**src/rtl/fp_dlf_pkg.sv**
```systemverilog
// DLFloat16 format constants and result layout shared by the int-to-float converter.
package fp_dlf_pkg;

  localparam int DLF_EXP_W = 6;
  localparam int DLF_MAN_W = 9;
  localparam int DLF_BIAS  = 31;
  localparam int DLF_W     = 1 + DLF_EXP_W + DLF_MAN_W;

  // All-ones exponent with all-ones mantissa is reserved; the largest finite value sits one below it.
  localparam logic [DLF_W-1:0] DLF_NAN =
    {1'b0, {DLF_EXP_W{1'b1}}, {DLF_MAN_W{1'b1}}};
  localparam logic [DLF_W-1:0] DLF_MAX_FINITE =
    {1'b0, {DLF_EXP_W{1'b1}}, {(DLF_MAN_W-1){1'b1}}, 1'b0};

  typedef struct packed {
    logic                 sign;
    logic [DLF_EXP_W-1:0] exp;
    logic [DLF_MAN_W-1:0] man;
  } dlf_t;

endpackage

```
**src/rtl/fp_lzc.sv**
```systemverilog
// Combinational leading-zero counter; an all-zero input reports W.
module fp_lzc #(
  parameter int W = 32,
  localparam int CW = $clog2(W + 1)
) (
  input  logic [W-1:0]  in_vec,
  output logic [CW-1:0] lz
);

  // Ascending scan: the highest set bit is the last to write, so it wins.
  always_comb begin
    lz = CW'(W);
    for (int i = 0; i < W; i++) begin
      if (in_vec[i]) lz = CW'(W - 1 - i);
    end
  end

endmodule

```
**src/rtl/fp_int2float_pipe.sv**
```systemverilog
// Three-stage integer to DLFloat converter: sign/magnitude, normalise, round/pack with saturation.
module fp_int2float_pipe
  import fp_dlf_pkg::*;
#(
  parameter int INT_W = 32,
  parameter int EXP_W = DLF_EXP_W,
  parameter int MAN_W = DLF_MAN_W,
  parameter int BIAS  = DLF_BIAS
) (
  input  logic                     clk,
  input  logic                     rst,
  input  logic                     in_valid,
  output logic                     in_ready,
  input  logic [INT_W-1:0]         in_int,
  input  logic                     in_signed,
  output logic                     out_valid,
  input  logic                     out_ready,
  output logic [EXP_W+MAN_W:0]     float_out,
  output logic                     out_inexact,
  output logic                     out_ovf
);

  localparam int FW  = 1 + EXP_W + MAN_W;
  localparam int EW  = EXP_W + 1;
  localparam int LZW = $clog2(INT_W + 1);
  localparam int XW  = INT_W + MAN_W + 2;
  localparam logic [EW-1:0] EXP_MAX = EW'((1 << EXP_W) - 1);

  logic               s1_valid_q, s1_valid_d, s1_sign_q, s1_sign_d, s1_zero_q, s1_zero_d;
  logic [INT_W-1:0]   s1_mag_q, s1_mag_d;
  logic               s2_valid_q, s2_valid_d, s2_sign_q, s2_sign_d, s2_zero_q, s2_zero_d;
  logic               s2_guard_q, s2_guard_d, s2_sticky_q, s2_sticky_d;
  logic [EW-1:0]      s2_e_q, s2_e_d;
  logic [MAN_W-1:0]   s2_man_q, s2_man_d;
  logic               s3_valid_q, s3_valid_d, s3_inexact_q, s3_inexact_d, s3_ovf_q, s3_ovf_d;
  logic [FW-1:0]      s3_float_q, s3_float_d;

  logic               s1_load, s2_load, s3_load;
  logic               neg;
  logic [LZW-1:0]     lz;
  logic [INT_W-1:0]   norm;
  logic [XW-1:0]      ext;
  logic               round_up, carry, sat;
  logic [MAN_W:0]     man_sum;
  logic [MAN_W-1:0]   man_r;
  logic [EW-1:0]      e_r, exp_full;

  fp_lzc #(.W(INT_W)) u_lzc (
    .in_vec (s1_mag_q),
    .lz     (lz)
  );

  // Each stage advances when empty or when the next stage takes its contents.
  always_comb begin
    s3_load  = !s3_valid_q || out_ready;
    s2_load  = !s2_valid_q || s3_load;
    s1_load  = !s1_valid_q || s2_load;
    in_ready = s1_load;
  end

  always_comb begin
    neg        = in_signed & in_int[INT_W-1];
    s1_valid_d = s1_load ? in_valid : s1_valid_q;
    s1_sign_d  = s1_sign_q;
    s1_mag_d   = s1_mag_q;
    s1_zero_d  = s1_zero_q;
    if (s1_load && in_valid) begin
      s1_sign_d = neg;
      s1_mag_d  = neg ? -in_int : in_int;
      s1_zero_d = (in_int == '0);
    end
  end

  always_comb begin
    norm        = s1_mag_q << lz;
    ext         = {norm, {(MAN_W + 2){1'b0}}};
    s2_valid_d  = s2_load ? s1_valid_q : s2_valid_q;
    s2_sign_d   = s2_sign_q;
    s2_zero_d   = s2_zero_q;
    s2_e_d      = s2_e_q;
    s2_man_d    = s2_man_q;
    s2_guard_d  = s2_guard_q;
    s2_sticky_d = s2_sticky_q;
    if (s2_load && s1_valid_q) begin
      s2_sign_d   = s1_sign_q;
      s2_zero_d   = s1_zero_q;
      s2_e_d      = EW'(INT_W - 1) - EW'(lz);
      s2_man_d    = ext[XW-2 -: MAN_W];
      s2_guard_d  = ext[XW-2-MAN_W];
      s2_sticky_d = |ext[XW-3-MAN_W:0];
    end
  end

  // Exponent is carried one bit wider so overflow is visible before saturation.
  always_comb begin
    round_up     = s2_guard_q & (s2_sticky_q | s2_man_q[0]);
    man_sum      = {1'b0, s2_man_q} + (MAN_W + 1)'(round_up);
    carry        = man_sum[MAN_W];
    man_r        = carry ? '0 : man_sum[MAN_W-1:0];
    e_r          = s2_e_q + EW'(carry);
    exp_full     = e_r + EW'(BIAS);
    sat          = (exp_full > EXP_MAX) || ((exp_full == EXP_MAX) && (&man_r));
    s3_valid_d   = s3_load ? s2_valid_q : s3_valid_q;
    s3_float_d   = s3_float_q;
    s3_inexact_d = s3_inexact_q;
    s3_ovf_d     = s3_ovf_q;
    if (s3_load && s2_valid_q) begin
      if (s2_zero_q) begin
        s3_float_d   = '0;
        s3_inexact_d = 1'b0;
        s3_ovf_d     = 1'b0;
      end else if (sat) begin
        s3_float_d   = {s2_sign_q, {EXP_W{1'b1}}, {(MAN_W - 1){1'b1}}, 1'b0};
        s3_inexact_d = 1'b1;
        s3_ovf_d     = 1'b1;
      end else begin
        s3_float_d   = {s2_sign_q, exp_full[EXP_W-1:0], man_r};
        s3_inexact_d = s2_guard_q | s2_sticky_q;
        s3_ovf_d     = 1'b0;
      end
    end
  end

  always_ff @(posedge clk or posedge rst) begin
    if (rst) begin
      s1_valid_q   <= 1'b0;
      s1_sign_q    <= 1'b0;
      s1_zero_q    <= 1'b0;
      s1_mag_q     <= '0;
      s2_valid_q   <= 1'b0;
      s2_sign_q    <= 1'b0;
      s2_zero_q    <= 1'b0;
      s2_guard_q   <= 1'b0;
      s2_sticky_q  <= 1'b0;
      s2_e_q       <= '0;
      s2_man_q     <= '0;
      s3_valid_q   <= 1'b0;
      s3_inexact_q <= 1'b0;
      s3_ovf_q     <= 1'b0;
      s3_float_q   <= '0;
    end else begin
      s1_valid_q   <= s1_valid_d;
      s1_sign_q    <= s1_sign_d;
      s1_zero_q    <= s1_zero_d;
      s1_mag_q     <= s1_mag_d;
      s2_valid_q   <= s2_valid_d;
      s2_sign_q    <= s2_sign_d;
      s2_zero_q    <= s2_zero_d;
      s2_guard_q   <= s2_guard_d;
      s2_sticky_q  <= s2_sticky_d;
      s2_e_q       <= s2_e_d;
      s2_man_q     <= s2_man_d;
      s3_valid_q   <= s3_valid_d;
      s3_inexact_q <= s3_inexact_d;
      s3_ovf_q     <= s3_ovf_d;
      s3_float_q   <= s3_float_d;
    end
  end

  assign out_valid   = s3_valid_q;
  assign float_out   = s3_float_q;
  assign out_inexact = s3_inexact_q;
  assign out_ovf     = s3_ovf_q;

endmodule
```
**config.mk**
```make
export PLATFORM = asap7
export DESIGN_NAME = fp_int2float_pipe
export DESIGN_NICKNAME = d
export VERILOG_FILES = /design/src/rtl/fp_dlf_pkg.sv /design/src/rtl/fp_lzc.sv /design/src/rtl/fp_int2float_pipe.sv
export SDC_FILE = /design/constraint.sdc
export NUM_CORES = 1
export LEC_CHECK = 0
export BUFFER_PORTS_ARGS = -buffer_cell BUFx3_ASAP7_75t_R
export CELL_PAD_IN_SITES_DETAIL_PLACEMENT = 1
export CELL_PAD_IN_SITES_GLOBAL_PLACEMENT = 1
export CORE_MARGIN = 0.5
export CORE_UTILIZATION = 52
export CORNER = BC
export DETAILED_ROUTE_END_ITERATION = 12
export PLACE_DENSITY = 0.95
export SYNTH_ARGS = -nofsm -noshare
export SYNTH_HDL_FRONTEND = slang
export SYNTH_HIERARCHICAL = 1
export SYNTH_MINIMUM_KEEP_SIZE = 0
export SYNTH_SLANG_ARGS = --single-unit
```
**constraint.sdc**
```tcl
# times in ps, capacitances in fF
create_clock -name clk -period 930 [get_ports clk]
set_input_delay 139.5 -clock clk [delete_from_list [all_inputs] [get_ports clk]]
set_output_delay 139.5 -clock clk [all_outputs]
set_load 2 [all_outputs]
```
Word-level counts from Yosys, hierarchy flattened. Index checks and enable logic that the tools add are counted.

Logic and storage cells: 81. Memories: 0. Register bits: 75. Latch bits: 0. Output and inout port bits: 20. RAM bits: 0. ROM bits: 0. Input port bits: 37.

Reduce and logical (&&, ||, !) cells: 14. Div/mod/pow operators: 0. Bitwise gates (word level): 4. $mul: 0. Add/subtract/negate cells: 5. Equal/unequal tests: 1. Magnitude comparators: 1. Multiplexer cells: 40. Shift operators: 1.

Operator list (number): 2-to-1 mux 6 bit (32); logical NOT 32 bit (1); 2-to-1 mux 32 bit (1); negation 32 bit (1); left shift 32 x 6 -> 31 bit (1); OR reduction 21 bit (1); 2-to-1 mux 16 bit (1); 2-to-1 mux 15 bit (1); adder 9 x 1 -> 10 bit (1); 2-to-1 mux 9 bit (1); AND reduction 9 bit (1); adder 7 x 1 -> 7 bit (1); adder 7 x 5 -> 7 bit, second input constant (1); equality test 7 x 6 -> 1 bit, second input constant (1); > comparator 7 x 6 -> 1 bit, second input constant (1); subtractor 5 x 6 -> 7 bit, first input constant (1); logical AND 1 bit (4); logical OR 1 bit (4); 2-to-1 mux 1 bit (4); logical NOT 1 bit (3); AND 1 bit (2); OR 1 bit (2).

Logic depth before layout (Yosys ltp). Gate-level depths: netlist of run 1.

Word-level depth: 34. Depth in mapped cells: 19.

Hierarchy. The synthesis of run 1 kept the hierarchy.

Modules (own cells, without submodules): fp_int2float_pipe (seq. area each 28.052 µm², instances 1, area an instance 84.039 µm², cells each 668); fp_lzc (seq. area each 0.000 µm², instances 1, area an instance 6.634 µm², cells each 75).

Worst setup path before layout of run 1. Ideal clock, no wire load.

Path type: reg2reg. Start point: register s1_mag_q[1]. End point: register s2_sticky_q. Data arrival time: 404.7 ps. Required time: 924.3 ps. Setup slack: 519.5 ps. Path buffers: 2. Cell stages (with the launch flop): 19. Setup time: 5.7 ps. Cells stage by stage: DFFASRHQNx1 > INVx1 > INVx2 > AO21x1 > AO21x1 > AO221x1 > OA211x2 > OR5x1 > OA211x2 > OA21x2 > BUFx2 > AND2x2 > BUFx2 > AO22x1 > AO221x1 > OR4x1 > OA21x2 > OR4x1 > AO221x1.

Longest elaborated chain between the ends: 33.

RTL lines: from (decl) (line fp_int2float_pipe.sv:30) `logic [INT_W-1:0] s1_mag_q, s1_mag_d;`; from (signal assigned) (line fp_int2float_pipe.sv:145) `s1_mag_q <= s1_mag_d;`; 2-to-1 mux 6 bit (31 in a row) (line fp_lzc.sv:14) `if (in_vec[i]) lz = CW'(W - 1 - i);`; net lz[0] (line fp_int2float_pipe.sv:40) `logic [LZW-1:0] lz;`; left shift 32 x 6 -> 31 bit (line fp_int2float_pipe.sv:75) `norm = s1_mag_q << lz;`; OR reduction 21 bit (line fp_int2float_pipe.sv:90) `s2_sticky_d = |ext[XW-3-MAN_W:0];`; to (signal assigned) (line fp_int2float_pipe.sv:150) `s2_sticky_q <= s2_sticky_d;`; to (decl) (line fp_int2float_pipe.sv:32) `logic s2_guard_q, s2_guard_d, s2_sticky_q, s2_sticky_d;`.

The timed path passes the listed nets, and every way through them passes these cells. A chain may end at the register's enable or synchronous reset.

Final worst setup path of run 1.
Start point: register s1_mag_q[5]. End point: register s2_sticky_q.

Longest elaborated chain between the ends: 29.

RTL lines (line): 2-to-1 mux 6 bit (27 in a row) (fp_lzc.sv:14); net lz[2] (fp_int2float_pipe.sv:40); left shift 32 x 6 -> 31 bit (fp_int2float_pipe.sv:75); OR reduction 21 bit (fp_int2float_pipe.sv:90).

The timed path passes the listed nets, and every way through them passes these cells.

==> flow_summary.yaml, run 1 <==
die:
  start_util: 0.5332
  dieArea_um2: 201.8
  ios: 57
  die_w_um: 14.20
  fp-row-count: 48
  die_h_um: 14.20
  core_area_um2: 170.1
yosys:
  synth_top_area_cell: "DFFASRHQNx1"
  yosys-top-cells-count: "95 x INVx1, 85 x OA21x2, 84 x AO21x1"
  synth.top_cell.area_share: 0.3094
  synthCells: 743
  async_reset_ff_frac: 1.000
  synth.distinct_cells: 32
  ys_ff_latch: 74
  yosysWarnings: 33
  synth_ff_type: "DFFASRHQNx1"
  synth_seq_area_share: 0.3094
  avgSynthCellArea_um2: 0.1220
  syn_area_um2: 90.67
  yosys-top-cells-area: "DFFASRHQNx1 31%, OA21x2 9.6%, AO21x1 8.1%, OA211x2 4.6%, INVx1 4.6%"
  yosysMostFrequentCell: "INVx1"
worst_hold_path:
  whs_endpoint: "float_out[15]"
  hold_class: "flop to flop"
  timing.hold.worst.start: "float_out[15]"
  min_path_cells: 1
critical_path:
  rr_worst_depth: 17
  cp-end-kind: "flop"
  crit_arrival_ps: 554
  r2r-start: "s1_mag_q[5]"
  critical_path_class: "flop to flop"
  start_kind: "flop"
  r2r_slack_ps: 420
  cp.required_ps: 973
  crit_path_max_fanout: 26
  reg2reg_to: "s2_sticky_q"
drt:
  drt_iter0_drc: 136
  drt_wl_total_um: 1837
  vias: 6902
  drc: 0
  via_per_inst: 7.358
  firstDrtPassIters: 4
  antenna_left: 0
  wl_per_cell_um: 1.958
clock_tree:
  h-tree-depth: 3
  numCtsBuffers: 9
  cts_setup_buffers: 0
  clk_latency_ps: 49
  cts.repair.resized: 0
  cts_tree: "done"
  cts_root_buf: "BUFx4"
  clk_pin_slew_worst_paths_ps: 20
  numClockSinks: 74
  cts_max_path_buffers: 2
  ctsHoldBuffers: 0
cells_and_area:
  fillers: 1298
  antenna-diode-count: 0
  final_area_um2: 100.1
  area_growth_pct: 10.37
  fin_nets: 874
  drive_above_1_share: 0.3266
timing:
  skew_ps: 4.245
  max-slew-margin-rel: 0.2688
  fmax_mhz: 1959
  hold_viol: 0
  timing.final.crit_share: 0.5488
  rsz0062_at_grt: "false"
  drv_slew: 0
  worstMarginPinSlew_ps: 234.0
  finalSetupViolations: 0
  min_period_ps: 510.4
  setup-tns-final_ps: 0
power_and_ir_drop:
  power_density_mw_per_mm2: 5332
  total_leakage_power_nw: 52.32
  ir_worst_vdd_mv: 1.198
placed_design:
  dp_hpwl_um: 1452
  dpl_cell_area_um2: 98.20
  gp_congestion: 0.5588
  io_buffers: 56
grt:
  grt_max_degree: 75
  grt_usage: 0.1153
  grt_pass1_wl_um: 3042
  grt_pass1_vias: 6686
  grt-ovfl-total: 0
status:
  status: "finished clean"
run:
  drv_cap: 0
where the power goes:
group          switching [W]  internal [W]  leakage, nW
clock              0.0000477     0.0000328         1.29
sequential         0.0000217      0.000144         8.76
combinational       0.000139      0.000149         42.3
layer usage:
metal  track usage  part of all wire  wire, um
M2          0.2509              0.37       683
M3          0.2592              0.55      1010
M4         0.01727             0.062       113
M5         0.02757             0.016        29
M6               0                 0         0
M7               0                 0         0
final cells by class:
cell class / instances / area, um^2 / area share
Tap cell: 96 / 2.799 / 0.02797
Clock inverter: 6 / 0.7873 / 0.007867
Multi-Input combinational cell: 526 / 54.98 / 0.5494
Tie cell: 74 / 3.237 / 0.03234
Timing Repair Buffer: 56 / 4.899 / 0.04895
Clock buffer: 10 / 1.094 / 0.01093
Sequential cell: 74 / 28.05 / 0.2803
Inverter: 96 / 4.228 / 0.04225
flip-flops by register name, indices dropped and copies added (netlist names), 6 cells and up:
register / flops
s2_man_q: 9
s2_e_q: 6
float_out: 16
s1_mag_q: 32
worst max-delay path, stage by stage, from the launching register on:
cell and delay (ps):
DFFASRHQNx1 47, INVx1 16, OR2x2 21, OR3x1 26, INVx1 8, AO21x1 13, AO21x1 15, AOI21x1 7
OR5x1 33, INVx1 57, INVx1 73, AND2x2 43, AO22x1 22, AO221x1 24, OR4x1 28, OA21x2 17
OR4x1 26, AO221x1 20
worst max path at each step:
stage	from	endpoint	slack, ps	cells after the start
final	s1_mag_q[5]	s2_sticky_q	420	17
after global routing	s1_mag_q[5]	s2_sticky_q	405	17
after CTS	s1_mag_q[5]	s2_sticky_q	425	17
after detailed placement	s1_mag_q[5]	s2_sticky_q	430	17
after global placement	s1_mag_q[5]	s2_sticky_q	442	17
after floorplan	s1_mag_q[1]	s2_sticky_q	520	18
stage by stage:
stage,hold slack [ps],power (W),util,setup slack [ps],instances
global placement,38.32,0.0004487,0.5774,442.1,922
CTS,38.39,0.0005344,0.5885,425.2,938
finish,38.14,0.0005336,0.5885,419.6,938
floorplan,36.87,0.0004123,-,519.5,816
global route,39.56,0.0005525,0.5885,404.6,938
detailed placement,38.31,0.0004552,0.5774,429.6,922
cells by family (layout without fill, tap and decap cells):
group,after synthesis,after routing,synth area share
simple gates,207,207,0.2058
xor+xnor,29,29,0.05129
buf+inv,142,168,0.08378
flops,74,74,0.3094
compound gates,290,290,0.3493
other cells,1,74,0.0004824
cell usage in the layout (no fill, tap or decap):
cell type	count
INVx3	1
AND5x1	1
OR3x1	44
AO32x1	5
INVx5	3
OA211x2	36
BUFx3	56
AND2x2	25
OR3x2	1
BUFx8	1
AO21x1	84
OR2x4	1
OA21x2	85
XNOR2x2	14
NAND2x1	47
AND3x1	20
AOI211x1	7
INVx1	94
OR5x1	6
AO221x1	9
OA31x2	1
NOR2x1	21
INVx4	1
AO22x1	24
XOR2x2	15
AO211x2	3
INVx2	2
AOI21x1	24
OAI21x1	10
OR4x1	17
BUFx4	9
DFFASRHQNx1	74
TIEHIx1	74
AND4x1	4
CKINVDCx5p33	1
OR2x2	20
OAI22x1	2
(Power assumes the default switching activity.)
==> run 2: changes to the inputs <==
--- a/config.mk
+++ b/config.mk
@@ -9,10 +9,10 @@
 export CELL_PAD_IN_SITES_DETAIL_PLACEMENT = 1
 export CELL_PAD_IN_SITES_GLOBAL_PLACEMENT = 1
 export CORE_MARGIN = 0.5
-export CORE_UTILIZATION = 52
+export CORE_UTILIZATION = 44
 export CORNER = BC
 export DETAILED_ROUTE_END_ITERATION = 12
-export PLACE_DENSITY = 0.95
+export PLACE_DENSITY = 0.91
 export SYNTH_ARGS = -nofsm -noshare
 export SYNTH_HDL_FRONTEND = slang
 export SYNTH_HIERARCHICAL = 1
==> constraint.sdc (replaced) <==
# times in ps, capacitances in fF
create_clock -name clk -period 460 [get_ports clk]
set_input_delay 69 -clock clk [delete_from_list [all_inputs] [get_ports clk]]
set_output_delay 69 -clock clk [all_outputs]
set_load 2 [all_outputs]
==> run 2 against run 1 <==
Compared with the run above: clock-buffer cell count increased by 2; total power grew 110%; global-route usage decreased by 1.5 points; non-clock buffer count up 10; die area is 17% higher; clock power is 120% higher; combinational power increased by 100%; maximum frequency rose by 21%; sequential power grew 100%; first-iteration DRC count up 8.1%.
==> flow_summary.yaml, run 2 (synthesis gave the netlist of run 1 again) <==
status:
  status: "finished clean"
cells_and_area:
  final_cell_mix: "94 x INVx1, 85 x OA21x2, 84 x AO21x1"
  final_area_um2: 101.3
  largest_reg_flops: 32
  antenna-diode-count: 0
  drive_above_1_share: 0.3345
  stdcell_count: 958
  fin_nets: 884
  top_register: "s1_mag_q"
  seq_area_um2: 28.05
  fillers: 1451
  multi_input_area_um2: 54.98
  area_growth_pct: 11.74
  final_common_cell: "INVx1"
clock_tree:
  cts.repair.resized: 0
  ctsHoldBuffers: 0
  cts_setup_buffers: 0
  h-tree-depth: 3
  numClockSinks: 74
  clk_pin_slew_worst_paths_ps: 19
  cts_tree: "done"
  clk_latency_ps: 48
  cts_root_buf: "BUFx4"
  numCtsBuffers: 9
  cts_max_path_buffers: 2
power_and_ir_drop:
  total_leakage_power_nw: 53.49
  p_total_w: 0.001096
  ir_worst_vdd_mv: 2.693
  power_density_mw_per_mm2: 10820
timing:
  drv_slew: 0
  rsz0062_at_grt: "false"
  hold_viol: 0
  fmax_mhz: 2378
  timing.final.crit_share: 0.9143
  min_period_ps: 420.6
  setup-tns-final_ps: 0
  worstMarginPinSlew_ps: 256.1
  skew_ps: 3.980
  max-slew-margin-rel: 0.1998
  finalSetupViolations: 0
drt:
  antenna_left: 0
  wl_per_cell_um: 1.925
  vias: 6862
  drc: 0
  firstDrtPassIters: 4
  drt_iter0_drc: 147
  drt_wl_total_um: 1844
  via_per_inst: 7.163
critical_path:
  reg2reg_to: "s2_sticky_q"
  r2r_slack_ps: 39
  crit_path_max_fanout: 16
  start_kind: "flop"
  rr_worst_depth: 18
  critical_path_class: "flop to flop"
  cp.required_ps: 493
  r2r-start: "s1_mag_q[1]"
  cp-end-kind: "flop"
  crit_arrival_ps: 454
die:
  ios: 57
  fp-row-count: 53
  core_area_um2: 204.8
  die_w_um: 15.36
  start_util: 0.4428
  dieArea_um2: 235.8
  die_h_um: 15.36
placed_design:
  dp.cells: 942
  io_buffers: 56
  dp_hpwl_um: 1462
  gp_congestion: 0.5541
  dpl_cell_area_um2: 99.48
worst_hold_path:
  hold_class: "input port to flop"
  min_path_cells: 3
  whs_endpoint: "s1_mag_q[16]"
  timing.hold.worst.start: "in_int[16]"
grt:
  grt_pass1_wl_um: 3093
  grt_max_degree: 75
  grt_usage: 0.09985
  grt_pass1_vias: 6533
  grt-ovfl-total: 0
run:
  drv_cap: 0
run 2: cell types whose count changed in the layout (fill, tap and decap cells not counted), sizes merged:
cell     delta
INV         -1
BUF        +12
CKINVDC     -1
run 2: area by class of cell:
class | instances | area share
Clock buffer | 12 | 0.01439
Sequential cell | 74 | 0.2769
Tie cell | 74 | 0.03195
Inverter | 96 | 0.04173
Timing Repair Buffer | 66 | 0.05814
Multi-Input combinational cell | 526 | 0.5427
Tap cell | 106 | 0.03051
Clock inverter | 4 | 0.003742
run 2: report_power, final:
group / leakage (nW) / internal, W / total (W) / switching (W)
combinational: 43.3 / 0.000304 / 0.000586 / 0.000282
clock: 1.48 / 0.0000848 / 0.000177 / 0.0000921
sequential: 8.76 / 0.000290 / 0.000333 / 0.0000430
total: 53.5 / 0.000680 / 0.00110 / 0.000417
run 2: metrics by stage:
step / hold slack (ps) / utilization / worst slack (ps)
final: 34.48 / 0.4948 / 39.41
after CTS: 32.51 / 0.4948 / 41.85
after global routing: 31.93 / 0.4948 / 26.83
after floorplan: 36.87 / - / 49.51
after global placement: 38.24 / 0.4858 / 52.21
after detailed placement: 38.22 / 0.4858 / 46.89
run 2: how the worst max path moves through the flow:
stage | from | slack, ps | endpoint | cells past startpoint
final | s1_mag_q[1] | 39 | s2_sticky_q | 18
after global routing | s1_mag_q[1] | 27 | s2_sticky_q | 18
after CTS | s1_mag_q[1] | 42 | s2_sticky_q | 18
after detailed placement | s1_mag_q[1] | 47 | s2_sticky_q | 18
after global placement | s1_mag_q[1] | 52 | s2_man_q[1] | 17
after floorplan | s1_mag_q[1] | 50 | s2_sticky_q | 18
run 2: worst max-delay path, stage by stage, from the launching register on:
cell	delay (ps)
DFFASRHQNx1	46
INVx1	22
INVx2	7
AO21x1	15
AO21x1	14
AO221x1	20
OA211x2	27
OR5x1	31
OA211x2	28
OA21x2	30
INVx1	29
BUFx6f	22
OA211x2	20
AO21x1	13
OA21x2	18
OR3x1	13
OA31x2	19
OR4x1	11
AO221x1	17
run 2: routing by layer:
metal | track usage | up-vias | routed length [um] | part of all wire
M5 | 0.01839 | 0 | 20 | 0.011
M2 | 0.2392 | 3829 | 751 | 0.41
M1 | - | 2742 | - | -
M4 | 0.01586 | 15 | 109 | 0.059
M7 | 0 | - | 0 | 0
M3 | 0.2101 | 276 | 963 | 0.52
M6 | 0 | 0 | 0 | 0
==> run 3: changes to the inputs <==
--- a/config.mk
+++ b/config.mk
@@ -13,6 +13,7 @@
 export CORNER = BC
 export DETAILED_ROUTE_END_ITERATION = 12
 export PLACE_DENSITY = 0.91
+export RECOVER_POWER = 50
 export SYNTH_ARGS = -nofsm -noshare
 export SYNTH_HDL_FRONTEND = slang
 export SYNTH_HIERARCHICAL = 1
==> run 3 against run 2 <==
Compared with the run above: the run now ends with max-capacitance violations, max-slew violations unresolved; clock-buffer cell count is the same; sequential share of layout area is essentially flat; non-clock buffer count is the same; sequential power is essentially flat; clock skew is the same; sequential cell count is the same; combinational power is essentially flat; core utilization is essentially flat; die area is the same; largest power group unchanged; final cell count is the same; global-route usage is the same.
==> flow_summary.yaml, run 3 (synthesis gave the netlist of run 1 again) <==
grt:
  grt-ovfl-total: 0
  grt.busiest_layer: "M2"
  use_m2: 0.2392
  grt_max_degree: 75
  grt_use_m3: 0.2101
  grt_pass1_wl_um: 3093
  grt_pass1_vias: 6533
  use_m4: 0.01586
  grt_usage: 0.09985
drt:
  drt_iter0_drc: 147
  drt_wl_total_um: 1844
  firstDrtPassIters: 4
  antenna_left: 0
  vias: 6862
  via_per_inst: 7.163
  drc: 0
  wl_per_cell_um: 1.925
clock_tree:
  h-tree-depth: 3
  cts.repair.resized: 0
  numClockSinks: 74
  ctsHoldBuffers: 0
  cts_max_path_buffers: 2
  numCtsBuffers: 9
  cts_root_buf: "BUFx4"
  clk_latency_ps: 48
  cts_tree: "done"
  cts_setup_buffers: 0
  clk_pin_slew_worst_paths_ps: 19
critical_path:
  reg2reg_to: "s2_sticky_q"
  crit_path_max_fanout: 16
  rr_worst_depth: 18
  start_kind: "flop"
  crit_arrival_ps: 454
  cp-end-kind: "flop"
  crit_chain: "INVx1 -> INVx2 -> AO21x1 -> AO21x1 -> AO221x1 -> OA211x2 -> OR5x1 -> OA211x2 -> OA21x2 -> INVx1 -> BUFx6f -> OA211x2 -> AO21x1 -> OA21x2 -> OR3x1 -> OA31x2 -> OR4x1 -> AO221x1"
  critical_path_class: "flop to flop"
  r2r-start: "s1_mag_q[1]"
  cp.required_ps: 493
  max_stage_delay_ps: 46
  r2r_slack_ps: 39
  crit_slowest_cell: "DFFASRHQNx1"
cells_and_area:
  top_register: "s1_mag_q"
  largest_reg_flops: 32
  final_util: 0.4943
  final_cell_mix: "95 x INVx1, 85 x OA21x2, 84 x AO21x1"
  area_growth_pct: 11.63
  drive_above_1_share: 0.3333
  fin_nets: 884
  fillers: 1458
  antenna-diode-count: 0
  final_common_cell: "INVx1"
  stdcell_count: 958
placed_design:
  dp_slack_ps: 46.89
  gp_congestion: 0.5541
  dp.cells: 942
  io_buffers: 56
  dp_hpwl_um: 1462
power_and_ir_drop:
  total_leakage_power_nw: 53.34
  power_density_mw_per_mm2: 10810
  p_total_w: 0.001094
  ir_worst_vdd_mv: 2.676
run:
  drv_cap: 1
timing:
  max-slew-margin-rel: -0.4429
  timing.final.crit_share: 0.9143
  setup-tns-final_ps: 0
  skew_ps: 3.980
  min_period_ps: 420.6
  drv_slew: 75
  setup_ws_ps: 39.41
  finalSetupViolations: 0
  fmax_mhz: 2378
  rsz0062_at_grt: "false"
  worstMarginPinSlew_ps: 461.7
  hold_viol: 0
status:
  violations: "max-capacitance violations, max-slew violations"
  status: "finished, violations left"
die:
  ios: 57
  die_h_um: 15.36
  dieArea_um2: 235.8
  die_w_um: 15.36
  fp-row-count: 53
  core_area_um2: 204.8
  start_util: 0.4428
worst_hold_path:
  min_path_cells: 3
  hold_class: "input port to flop"
  whs_endpoint: "s1_mag_q[16]"
  timing.hold.worst.start: "in_int[16]"
run 3: worst max path at each step:
stage | from | to | slack [ps]
final | s1_mag_q[1] | s2_sticky_q | 39
after global placement | s1_mag_q[1] | s2_man_q[1] | 52
after global routing | s1_mag_q[1] | s2_sticky_q | 27
after floorplan | s1_mag_q[1] | s2_sticky_q | 50
after CTS | s1_mag_q[1] | s2_sticky_q | 42
after detailed placement | s1_mag_q[1] | s2_sticky_q | 47
run 3: area by class of cell:
cell class	instances	area [um^2]	area share
Tap cell	106	3.091	0.03054
Clock inverter	4	0.3791	0.003745
Clock buffer	12	1.458	0.01441
Inverter	96	4.214	0.04163
Sequential cell	74	28.05	0.2772
Timing Repair Buffer	66	5.803	0.05733
Tie cell	74	3.237	0.03198
Multi-Input combinational cell	526	54.98	0.5432
run 3: through the flow:
stage / cell area, um^2 / hold slack [ps]
floorplan: 93.87 / 36.87
global placement: 99.48 / 38.24
detailed placement: 99.48 / 38.22
CTS: 101.3 / 32.51
global route: 101.2 / 31.93
finish: 101.2 / 34.48
run 3: where the power goes:
group          internal, W  switching, W  leakage (nW)
Combinational     0.000302      0.000281          43.1
Sequential        0.000291     0.0000430          8.76
Clock            0.0000848     0.0000921          1.48
Total             0.000678      0.000416          53.3
run 3: worst max-delay path: cells and delay by family (launching register included):
family | cells | cell delay [ps]
buffers and inverters | 4 | 81
flip-flops | 1 | 46
AND/OR/NAND/NOR | 3 | 55
AO/OA/AOI/OAI | 11 | 219
run 3: routing by layer:
layer / wire length (um) / up-vias
M4: 109 / 15
M1: - / 2742
M3: 963 / 276
M5: 20 / 0
M7: 0 / -
M2: 751 / 3829
M6: 0 / 0
